### src/rtl/pc_redirect_unit.sv
// pc_redirect_unit: owns the PC, picks the next fetch address, and raises flush/trap pulses on redirects
module pc_redirect_unit #(
  parameter logic [31:0] RESET_PC = 32'h0000_0000,
  parameter logic [31:0] TRAP_VEC = 32'h0000_0100
) (
  input  logic        clk,
  input  logic        rst,
  input  logic        fetch_ready,
  input  logic        stall,
  input  logic        bena,
  input  logic        branchsignal,
  input  logic        jal,
  input  logic        jalr,
  input  logic [31:0] imm,
  input  logic [31:0] rs1,
  output logic [31:0] pc,
  output logic [31:0] pc_plus4,
  output logic        fetch_valid,
  output logic        flush,
  output logic        misalign_trap,
  output logic [31:0] trap_addr
);
  localparam logic [1:0] S_BOOT = 2'd0;
  localparam logic [1:0] S_RUN  = 2'd1;
  localparam logic [1:0] S_TRAP = 2'd2;
  logic [1:0]  r_state;
  logic [31:0] r_pc;
  logic [31:0] r_trap_addr;
  logic        r_flush;
  logic        r_trap;
  logic        w_adv;
  logic        w_taken;
  logic        w_redir;
  logic        w_mis;
  logic [31:0] w_pc_plus4;
  logic [31:0] w_jalr_tgt;
  logic [31:0] w_tgt;
  assign w_pc_plus4    = r_pc + 32'd4;
  assign w_adv         = (r_state == S_RUN) & fetch_ready & ~stall;
  assign w_taken       = bena & branchsignal;
  assign w_redir       = jalr | jal | w_taken;
  assign w_jalr_tgt    = (rs1 + imm) & ~32'h1;
  assign pc            = r_pc;
  assign pc_plus4      = w_pc_plus4;
  assign fetch_valid   = (r_state == S_RUN);
  assign flush         = r_flush;
  assign misalign_trap = r_trap;
  assign trap_addr     = r_trap_addr;
  // next-PC select: jalr beats jal beats a taken branch beats fall-through
  always_comb begin
    w_tgt = jalr ? w_jalr_tgt : (jal | w_taken) ? r_pc + imm : w_pc_plus4;
    w_mis = w_redir & w_tgt[1];
  end
  // PC/state update; pulses are registered so they land the cycle after the decision
  always_ff @(posedge clk) begin
    if (rst) begin
      r_state     <= S_BOOT;
      r_pc        <= RESET_PC;
      r_flush     <= 1'b0;
      r_trap      <= 1'b0;
      r_trap_addr <= 32'h0;
    end else begin
      r_flush <= w_adv & w_redir;
      r_trap  <= w_adv & w_mis;
      if (r_state == S_BOOT) begin
        r_state <= S_RUN;
      end else if (r_state == S_TRAP) begin
        r_pc    <= TRAP_VEC;
        r_state <= S_RUN;
      end else if (r_state != S_RUN) begin
        r_state <= S_BOOT;
      end else if (w_adv && w_mis) begin
        r_trap_addr <= w_tgt;
        r_state     <= S_TRAP;
      end else if (w_adv) begin
        r_pc <= w_tgt;
      end
    end
  end
endmodule

### config.mk
export PLATFORM = ihp-sg13g2
export DESIGN_NAME = pc_redirect_unit
export DESIGN_NICKNAME = d
export VERILOG_FILES = /design/src/rtl/pc_redirect_unit.sv
export SDC_FILE = /design/constraint.sdc
export NUM_CORES = 1
export LEC_CHECK = 0
export BUFFER_PORTS_ARGS = -buffer_cell sg13g2_buf_2
export CAP_MARGIN = 25
export CORE_MARGIN = 24
export CORE_UTILIZATION = 30
export CTS_CLUSTER_SIZE = 5
export DETAILED_ROUTE_END_ITERATION = 10
export GPL_TIMING_DRIVEN = 0
export HOLD_SLACK_MARGIN = 0.05
export PLACE_DENSITY = 0.59
export SYNTH_ARGS = -nofsm -noshare
export SYNTH_HDL_FRONTEND = slang
export SYNTH_SLANG_ARGS = --single-unit
### constraint.sdc
create_clock -name clk -period 9 [get_ports clk]
set_input_delay 2.7 -clock clk [delete_from_list [all_inputs] [get_ports clk]]
set_output_delay 2.7 -clock clk [all_outputs]
set_load 0.01 [all_outputs]
Word-level counts from Yosys, hierarchy flattened
Index checks and enable logic that the tools add are counted.
{"block": "op_classes", "n_bitwise": 13, "reduce_logical": 7, "n_addsub": 3, "mux": 10, "eq_ne": 5}
{"cell": "$mux W32", "count": 6}
{"cell": "$add A32 B32 Y32", "count": 2}
{"cell": "$add A32 B3 Y32 const B", "count": 1}
{"cell": "$reduce_and A4 Y1", "count": 2}
{"cell": "$and A1 B1 Y1", "count": 6}
{"cell": "$mux W1", "count": 4}
{"cell": "$ne A2 B2 Y1 const B", "count": 2}
{"cell": "$not A1 Y1", "count": 4}
{"cell": "$reduce_bool A4 Y1", "count": 1}
{"cell": "$reduce_or A4 Y1", "count": 1}
{"cell": "$or A1 B1 Y1", "count": 3}
{"cell": "$eq A2 B1 Y1 const B", "count": 1}
{"cell": "$eq A2 B2 Y1 const B", "count": 1}
{"cell": "$logic_not A2 Y1", "count": 1}
{"cell": "$ne A2 B1 Y1 const B", "count": 1}
{"cell": "$reduce_bool A2 Y1", "count": 1}
{"cell": "$logic_and A1 B1 Y1", "count": 1}
{"block": "word_totals", "wordCells": 44, "ff_bits": 68}

Longest topological paths before layout
Gate-level depths: netlist (run 1).
{"block": "depth", "ltp_word": 10, "depth_mapped": 19}

Worst setup path before layout (run 1)
No wires, ideal clock.
{"block": "synth_path", "path_kind": "in2reg", "start": "in rs1[14]", "end": "reg r_trap_addr[31], in the netlist trap_addr[31]", "path_stages": 18, "t_arrival_ps": 4745, "n_path_buf": 3, "setup_time_ps": 120, "slack_ps": 4135, "required_ps": 8880, "cell_sequence": "buf_16 -> xnor2_1 -> or4_1 -> or4_1 -> nor4_2 -> nor4_2 -> a21oi_2 -> nor4_1 -> nor4_2 -> nand4_1 -> nand3_1 -> buf_4 -> or2_1 -> buf_8 -> a22oi_1 -> nor4_2 -> nor4_2 -> nand2b_1"}
{"block": "synth_via", "elab_chain_cells": 2}
{"item": "start: declaration", "line_no": "15", "source": "input logic [31:0] rs1,"}
{"item": "$add A32 B32 Y32", "line_no": "42", "source": "assign w_jalr_tgt = (rs1 + imm) & ~32'h1;"}
{"item": "$mux W32", "line_no": "51", "source": "w_tgt = jalr ? w_jalr_tgt : (jal | w_taken) ? r_pc + imm : w_pc_plus4;"}
{"item": "end signal: assignment", "line_no": "73", "source": "r_trap_addr <= w_tgt;"}
{"item": "end: declaration", "line_no": "28", "source": "logic [31:0] r_trap_addr;"}
Every way passes these cells.
A chain may end at the register's enable or synchronous reset.

Final worst setup path (run 1)
{"block": "layout_path", "start": "reg r_pc[2], in the netlist pc[2]", "end": "out pc_plus4[29]"}
{"block": "layout_via", "elab_chain_cells": 1}
{"item": "start: declaration", "line_no": "27", "source": "logic [31:0] r_pc;"}
{"item": "start signal: assignment", "line_no": "76", "source": "r_pc <= w_tgt;"}
{"item": "$add A32 B3 Y32", "line_no": "38", "source": "assign w_pc_plus4 = r_pc + 32'd4;"}
{"item": "end: declaration", "line_no": "17", "source": "output logic [31:0] pc_plus4,"}
Every way passes these cells.

==> results_dict.tcl, run 1 <==
set metrics [dict create \
    pwr-share-clk_pct 36.9 \
    ys_seq_elements 68 \
    crit_fanout 8 \
    numClockSinks 68 \
    drt-pass1-iter-count 4 \
    port_buffers 135 \
    drive_gt1_share_pct 15.7 \
    netlist_area_sq_mm 0.0139 \
    antenna_found_initial 0 \
    synth_area_leaders "dfrbpq_1 (24%), xnor2_1 (11%), nor2_1 (7.3%)" \
    rsz0062_at_grt "no" \
    tightestPinTransition_ns 0.416 \
    drc 0 \
    status "finished, violations left" \
    layout_min_cycle_time_ns 5.77 \
    synth.distinct_cells 41 \
    globalRoute.totalOverflow 0 \
    power.density_mw_per_mm2 62.6 \
    n_tap_cell 0 \
    cts_inserted_buffers 17 \
    path_clk_slew_ns 0.03 \
    finClkSkew_ns 0.00851 \
    hold_path_class "reg -> reg" \
    hold_buffers 0 \
    first_iter_violations 425 \
    required_ns 6.30 \
    startpoint_type "flip-flop" \
    grt_pass1_wl_microns 64600 \
    diodes 0 \
    static-leakage-power_nw 1850 \
    drt_wl_total_microns 44900 \
    finalHoldViolCount 0 \
    wl_per_cell_microns 31.8 \
    die-area_sq_mm 0.0693 \
    postRouteAntennaNets 0 \
    metal2Wirelength_microns 22500 \
    synth_top_area_share_pct 24.0 \
    p_int_mw 0.789 \
    synth_top_cell_by_area "dfrbpq_1" \
    synthesis.instances 1116 \
    clk_path_buf_depth 2 \
    setup_viol 0 \
    ys_seq_area_share_pct 24.0 \
    synthFlopType "dfrbpq_1" \
    slew_headroom_pct 83.4 \
    violations "max-fanout violations" \
    place.gp.congestion 0.547 \
    track_usage_pct 8.44 \
    io_pins 171 \
    fmax_mhz 173 \
    max-vdd-ir-drop_uv 1220 \
    area_growth_pct 21.6 \
    cts-resized-gates 0 \
    drv_fanout 1 \
    seqPwrFrac_pct 40.5 \
    cts-htree-levels 4 \
    arrival_ns 3.07 \
    vias 8618 \
    whs_ns 0.301 \
    p_comb_share_pct 22.7 \
    clk_latency_ns 0.30 \
    initial_core_util_pct 30.6 \
    die_y_microns 263 \
    synth.avg_cell_area_sq_um 12.5 \
    wl_metal3_microns 20700 \
    cts_root_buffer "buf_8" \
    path_class "reg -> out" \
    cts_tree "done" \
    p_switching_mw 0.268 \
    cp-end-kind "primary output" \
    grt_max_degree 17 \
    via_per_inst 6.10 \
    rows 56 \
    p_sw_share_pct 25.3 \
    power.total_mw 1.06 \
    wl_metal4_microns 1640 \
    drv_cap 0 \
    synth_warnings 1 \
    period_share_pct 64.1 \
    grt_pass1_vias 8516 \
    core_sq_mm 0.0455 \
    final.setup.tns_ns 0 \
    nNetsFinal 1474 \
    top_layer "Metal5" \
    post_cts.repair.setup_buffers 0 \
    die_width_microns 263 \
    place_hpwl_microns 38100 \
    drv_slew 0 \
    fin_util_pct 37.1 \
]
-- registers in the layout, indices dropped and copies added, names as in the netlist --
| register | count |
|---|---|
| flush | 1 |
| pc | 32 |
| trap_addr | 32 |
| misalign_trap | 1 |
| r_state | 2 |
-- synth_stat cells, drive strengths merged, types with 18 or more instances --
library cell,number
nor2,141
a221oi,18
dfrbpq,68
inv,49
nor3,47
a22oi,42
nand3,33
o21ai,94
or2,19
nand4,19
nand2,109
a21oi,97
a21o,20
buf,117
xor2,33
and2,21
xnor2,107
-- worst paths after layout --
path	endpoint	start	depth (start not counted)	slack, ns
max	pc_plus4[29]	pc[2]	13	3.23
min	trap_addr[31]	trap_addr[31]	2	0.30
min reg2reg	trap_addr[31]	trap_addr[31]	2	0.30
max reg2reg	trap_addr[29]	pc[2]	16	5.78
-- power by group through the flow --
stage	Sequential, mW	Clock, mW	Combinational [mW]
floorplan	0.433	0	0.156
global route	0.429	0.407	0.265
CTS	0.429	0.394	0.240
global placement	0.432	0	0.229
detailed placement	0.432	0	0.239
finish	0.429	0.390	0.240
-- cells in the final DEF, fill, tap and decap left out, types with 10 or more instances in the layout --
master | netlist | final
or2_1 | 14 | 14
nand3_1 | 33 | 33
buf_16 | 2 | 18
o21ai_1 | 94 | 94
nor3_1 | 46 | 46
xor2_1 | 33 | 33
mux2_1 | 10 | 10
nor2_1 | 139 | 139
nor2b_1 | 13 | 13
a21o_1 | 19 | 19
and2_1 | 21 | 21
a21oi_1 | 95 | 95
nand4_1 | 19 | 19
dfrbpq_1 | 68 | 68
buf_2 | 17 | 152
a221oi_1 | 18 | 18
buf_1 | 70 | 135
nand2b_1 | 11 | 11
nand2_1 | 109 | 109
xnor2_1 | 107 | 107
inv_1 | 47 | 59
buf_8 | 20 | 21
a22oi_1 | 42 | 42
tiehi | 1 | 68
-- stage by stage --
step | instances | setup slack (ns) | area [sq um]
CTS | 1412 | 3.25 | 16900
global route | 1412 | 3.02 | 16900
detailed placement | 1383 | 3.11 | 16100
floorplan | 1183 | 4.14 | 14400
finish | 1412 | 3.23 | 16900
global placement | 1318 | 3.32 | 15600
-- kinds of logic (layout without fill, tap and decap cells) --
logic type / after synthesis / after routing / synth area share [%]
compound gates: 271 / 271 / 19.5
xor+xnor: 140 / 140 / 14.6
buf+inv: 166 / 395 / 11.6
flops: 68 / 68 / 24.0
mux: 11 / 11 / 1.45
other cells: 1 / 68 / 0.0522
simple gates: 459 / 459 / 28.8
-- cell type report --
class	instances	area (sq um)
buffer	117	1340
clock buffer	17	749
clock inverter	12	65.3
fill	3083	28600
inverter	49	270
multi-input combinational	881	8960
sequential	68	3330
tie	68	494
timing repair buffer	200	1700
-- metal layers --
layer,vias to the layer above,track usage (%)
Metal1,4351,-
Metal3,277,14.0
Metal4,3,0.0562
Metal5,-,0
Metal2,3987,20.3
-- critical path: stages, from the launching register on --
cell and delay (ns):
dfrbpq_1 0.21, buf_8 0.09, buf_1 0.17, and4_1 0.22
nand4_1 0.31, nor2_1 0.28, nand3_1 0.27, nor3_1 0.25
nand2_1 0.14, nor2_1 0.12, and3_1 0.21, nand4_1 0.18
xnor2_1 0.18, buf_2 0.13
No activity file was read; power rests on OpenSTA's default activity.
==> run 2: changes to the inputs <==
PLACE_DENSITY = 0.6   (was 0.59)
clock period = 4.6 ns   (was 9 ns; I/O delays follow)
==> run 2 against run 1 <==
Compared with the run above: clock power is 97% higher; critical endpoint unchanged; cell count increased by 0.21%; highest routed layer is now Metal4; the run still ends with max-fanout violations unresolved; clock-buffer cell count unchanged.
==> results_dict.tcl, run 2 (synthesized netlist as in run 1, its figures left out) <==
set metrics [dict create \
    min_to "trap_addr[6]" \
    violations "max-fanout violations" \
    drc 0 \
    cp_slowest_stage_delay_ns 0.27 \
    die_width_microns 263 \
    required_ns 3.22 \
    via_per_inst 6.12 \
    drive_gt1_share_pct 15.8 \
    multi_input_area_sq_mm 0.00896 \
    slew_headroom_pct 85.8 \
    first_iter_violations 591 \
    holdPathStages 2 \
    grt_pass1_vias 8612 \
    layout_common_cells "buf_2 (152), nor2_1 (139), buf_1 (137)" \
    tightestPinTransition_ns 0.355 \
    rows 56 \
    nNetsFinal 1477 \
    wl_metal4_microns 1790 \
    io_pins 171 \
    crit_slowest_cell "nand3_1" \
    track_usage_pct 8.44 \
    vias 8657 \
    reg2regPathDepth 21 \
    metal2Wirelength_microns 22400 \
    drt-pass1-iter-count 4 \
    arrival_ns 2.87 \
    clk_latency_ns 0.30 \
    status "finished, violations left" \
    final_area_sq_mm 0.0169 \
    crit_fanout 8 \
    port_buffers 135 \
    cts-resized-gates 0 \
    drt_wl_total_microns 44800 \
    final.setup.tns_ns 0 \
    layout_commonest_cell "buf_2" \
    hold_path_class "reg -> reg" \
    wl_per_cell_microns 31.6 \
    finalHoldViolCount 0 \
    cts_tree "done" \
    seq_area_sq_mm 0.00333 \
    drv_cap 0 \
    fillers 3067 \
    globalRoute.totalOverflow 0 \
    finClkSkew_ns 0.00754 \
    reg2reg_slack_ns 1.54 \
    static-leakage-power_nw 1860 \
    core_sq_mm 0.0455 \
    fmax_mhz 235 \
    rsz0062_at_grt "no" \
    period_share_pct 92.3 \
    layout_min_cycle_time_ns 4.25 \
    diodes 0 \
    r2r_end "pc[30]" \
    cts_root_buffer "buf_8" \
    power.density_mw_per_mm2 123 \
    hold_start "trap_addr[6]" \
    cts-htree-levels 4 \
    cp-end-kind "primary output" \
    grt_max_degree 17 \
    postRouteAntennaNets 0 \
    antenna_found_initial 0 \
    area_growth_pct 21.8 \
    place.gp.congestion 0.539 \
    grt_pass1_wl_microns 65000 \
    drv_fanout 1 \
    dpl_cell_area_sq_mm 0.0161 \
    setup_viol 0 \
    clk_path_buf_depth 2 \
    drv_slew 0 \
    place_hpwl_microns 37900 \
    max-vdd-ir-drop_uv 3890 \
    path_class "reg -> out" \
    path_cells "buf_8, buf_1, and4_1, nand4_1, buf_4, nor2_1, nand3_1, nor3_1, nand2_1, nor2_1, and3_1, nand4_1, xnor2_1, buf_2" \
    die_y_microns 263 \
    startpoint_type "flip-flop" \
    path_clk_slew_ns 0.03 \
    n_tap_cell 0 \
    wl_metal3_microns 20600 \
    initial_core_util_pct 30.6 \
    numClockSinks 68 \
    r2r-start "pc[4]" \
    die-area_sq_mm 0.0693 \
    cts_inserted_buffers 17 \
]
## run 2: repair_timing
item | CTS | global route
setup buffers | 0 | 3
endpoints found under the setup margin | 0 | 1
hold buffers | 0 | 0
## run 2: how the worst max path moves through the flow
stage            start       endpoint  cells past startpoint
2_1_floorplan  rs1[14]  trap_addr[31]                     18
3_5_place_dp   imm[16]  trap_addr[31]                     19
5_1_grt        imm[16]  trap_addr[31]                     19
3_3_place_gp   rs1[16]  trap_addr[31]                     18
6_report         pc[4]   pc_plus4[29]                     14
4_1_cts          pc[2]   pc_plus4[29]                     13
## run 2: worst max-delay path: cells and delay by family, from the launching register on
kind	cells	cell delay, ns
flip-flops	1	0.20
buffers and inverters	4	0.50
XOR/XNOR	1	0.16
AND/OR/NAND/NOR	9	1.69
## run 2: cell type report
class	instances	area share (%)
plain buffers	117	7.92
clock buffers	17	4.43
clock inverters	12	0.386
inverters	49	1.60
multi-input cells	881	52.9
flip-flops and latches	68	19.7
tie cells	68	2.91
repair buffers	203	10.2
## run 2: layer usage
metal	global-route usage (%)	part of all wire (%)	vias up
Metal1	-	-	4364
Metal3	13.8	46	240
Metal2	20.4	50	4053
Metal4	0.256	4.0	0
Metal5	0	0	-
## run 2: report_power, final
part           internal, mW  switching, mW
combinational         0.187          0.282
clock                 0.528          0.238
sequential            0.830        0.00901
total                  1.54          0.528
## run 2: stage by stage
step	total power, mW	hold slack, ns	util (%)	std cells	setup WS (ns)
final	2.07	0.299	37.2	1415	0.352
after global routing	2.16	0.315	37.2	1415	0.0580
after CTS	2.08	0.301	37.1	1412	0.189
after detailed placement	1.31	0.293	35.3	1383	0.0216
after global placement	1.29	0.286	34.3	1318	0.260
after floorplan	1.15	0.300	-	1183	1.06
==> run 3: changes to the inputs <==
CORE_ASPECT_RATIO = 1.1   (was unset)
TNS_END_PERCENT = 1   (was unset)
==> run 3 against run 2 <==
Compared with the run above: the run still ends with max-fanout violations unresolved; maximum frequency is 1.2% lower; hold slack better by 0.00098 ns; sequential share of layout area hardly changed; sequential cell count stayed put; clock power hardly changed; utilization is 0.17 points lower; global-route usage hardly changed; highest routed layer unchanged.
==> results_dict.tcl, run 3 (synthesized netlist as in run 1, its figures left out) <==
set metrics [dict create \
    status "finished, violations left" \
    violations "max-fanout violations" \
    slew_headroom_pct 81.9 \
    finClkSkew_ns 0.00593 \
    nNetsFinal 1477 \
    hold_buffers 0 \
    layout_commonest_cell "buf_2" \
    place_hpwl_microns 38000 \
    antenna_found_initial 0 \
    area_growth_pct 21.7 \
    numClockSinks 68 \
    postRouteAntennaNets 0 \
    drv_slew 0 \
    port_buffers 135 \
    final_area_sq_mm 0.0169 \
    startpoint_type "flip-flop" \
    drv_cap 0 \
    hold_path_class "reg -> reg" \
    path_class "reg -> out" \
    arrival_ns 2.92 \
    die_y_microns 274 \
    grt_max_degree 17 \
    drt_wl_total_microns 45000 \
    initial_core_util_pct 30.4 \
    die_width_microns 253 \
    n_tap_cell 0 \
    rows 59 \
    layout_min_cycle_time_ns 4.30 \
    first_iter_violations 622 \
    cp-end-kind "primary output" \
    drv_fanout 1 \
    fmax_mhz 233 \
    final.setup.tns_ns 0 \
    cts-htree-levels 4 \
    cts_root_buffer "buf_8" \
    layout_common_cells "buf_2 (153), nor2_1 (139), buf_1 (137)" \
    drc 0 \
    dpl_cell_area_sq_mm 0.0161 \
    grt_pass1_vias 8351 \
    setup_viol 0 \
    drive_gt1_share_pct 15.8 \
    rsz0062_at_grt "no" \
    track_usage_pct 8.39 \
    io_pins 171 \
    drt-pass1-iter-count 5 \
    wl_per_cell_microns 31.8 \
    tightestPinTransition_ns 0.455 \
    fin_util_pct 37.0 \
    core_sq_mm 0.0457 \
    cts_inserted_buffers 17 \
    via_per_inst 6.01 \
    diodes 0 \
    die-area_sq_mm 0.0694 \
    clk_path_buf_depth 2 \
    path_clk_slew_ns 0.03 \
    whs_ns 0.300 \
    max-vdd-ir-drop_uv 3040 \
    clk_latency_ns 0.30 \
    vias 8510 \
    static-leakage-power_nw 1850 \
    cts_tree "done" \
    required_ns 3.22 \
    fillers 3124 \
    grt_pass1_wl_microns 64200 \
    finalHoldViolCount 0 \
    period_share_pct 93.4 \
    crit_fanout 8 \
    place.gp.congestion 0.525 \
    power.density_mw_per_mm2 122 \
    power.total_mw 2.07 \
    globalRoute.totalOverflow 0 \
]
==> run 3: power breakdown <==
part | internal (mW) | switching, mW | total, mW
Clock | 0.528 | 0.239 | 0.769
Combinational | 0.187 | 0.279 | 0.466
Sequential | 0.829 | 0.00843 | 0.838
==> run 3: layout make-up <==
type | count | area, sq um | area share [%]
plain buffers | 117 | 1340 | 7.92
clock buffers | 17 | 749 | 4.43
clock inverters | 12 | 65.3 | 0.386
inverters | 49 | 270 | 1.60
multi-input cells | 881 | 8960 | 52.9
flip-flops and latches | 68 | 3330 | 19.7
tie cells | 68 | 494 | 2.92
repair buffers | 203 | 1720 | 10.2
==> run 3: final timing paths <==
kind / startpoint / to / slack (ns) / cells after the start
setup / recovery: pc[5] / pc_plus4[29] / 0.30 / 14
hold / removal: trap_addr[19] / trap_addr[19] / 0.30 / 2
setup reg to reg: pc[5] / pc[30] / 1.47 / 19
hold reg to reg: trap_addr[19] / trap_addr[19] / 0.30 / 2
==> run 3: worst max-delay path, stage by stage (launching register included) <==
cell      delay, ns
dfrbpq_1       0.20
buf_8          0.08
buf_1          0.17
and4_1         0.24
nand4_1        0.32
nor2_1         0.28
nand3_1        0.12
buf_2          0.12
nor3_1         0.20
nand2_1        0.14
nor2_1         0.10
and3_1         0.20
nand4_1        0.16
xnor2_1        0.13
buf_2          0.14
==> run 3: per-stage QoR <==
| step | worst slack (ns) | instances |
|---|---|---|
| 2_1_floorplan | 1.06 | 1183 |
| 3_3_place_gp | 0.338 | 1318 |
| 3_5_place_dp | 0.114 | 1383 |
| 4_1_cts | 0.196 | 1412 |
| 5_1_grt | 0.0327 | 1415 |
| 6_report | 0.302 | 1415 |
==> run 3: routing by layer <==
layer   global-route usage [%]  vias up  wire length [microns]
Metal1                       -     4353                      -
Metal2                    20.8     3909                  23100
Metal3                    13.1      248                  19800
Metal4                   0.414        0                   2100
Metal5                       0        -                      0
==> run 3: repair_timing <==
action	4_1_cts	5_1_grt
endpoints found under the hold margin	0	0
endpoints found under the setup margin	0	1
gates resized for setup	0	0
setup buffers	0	3
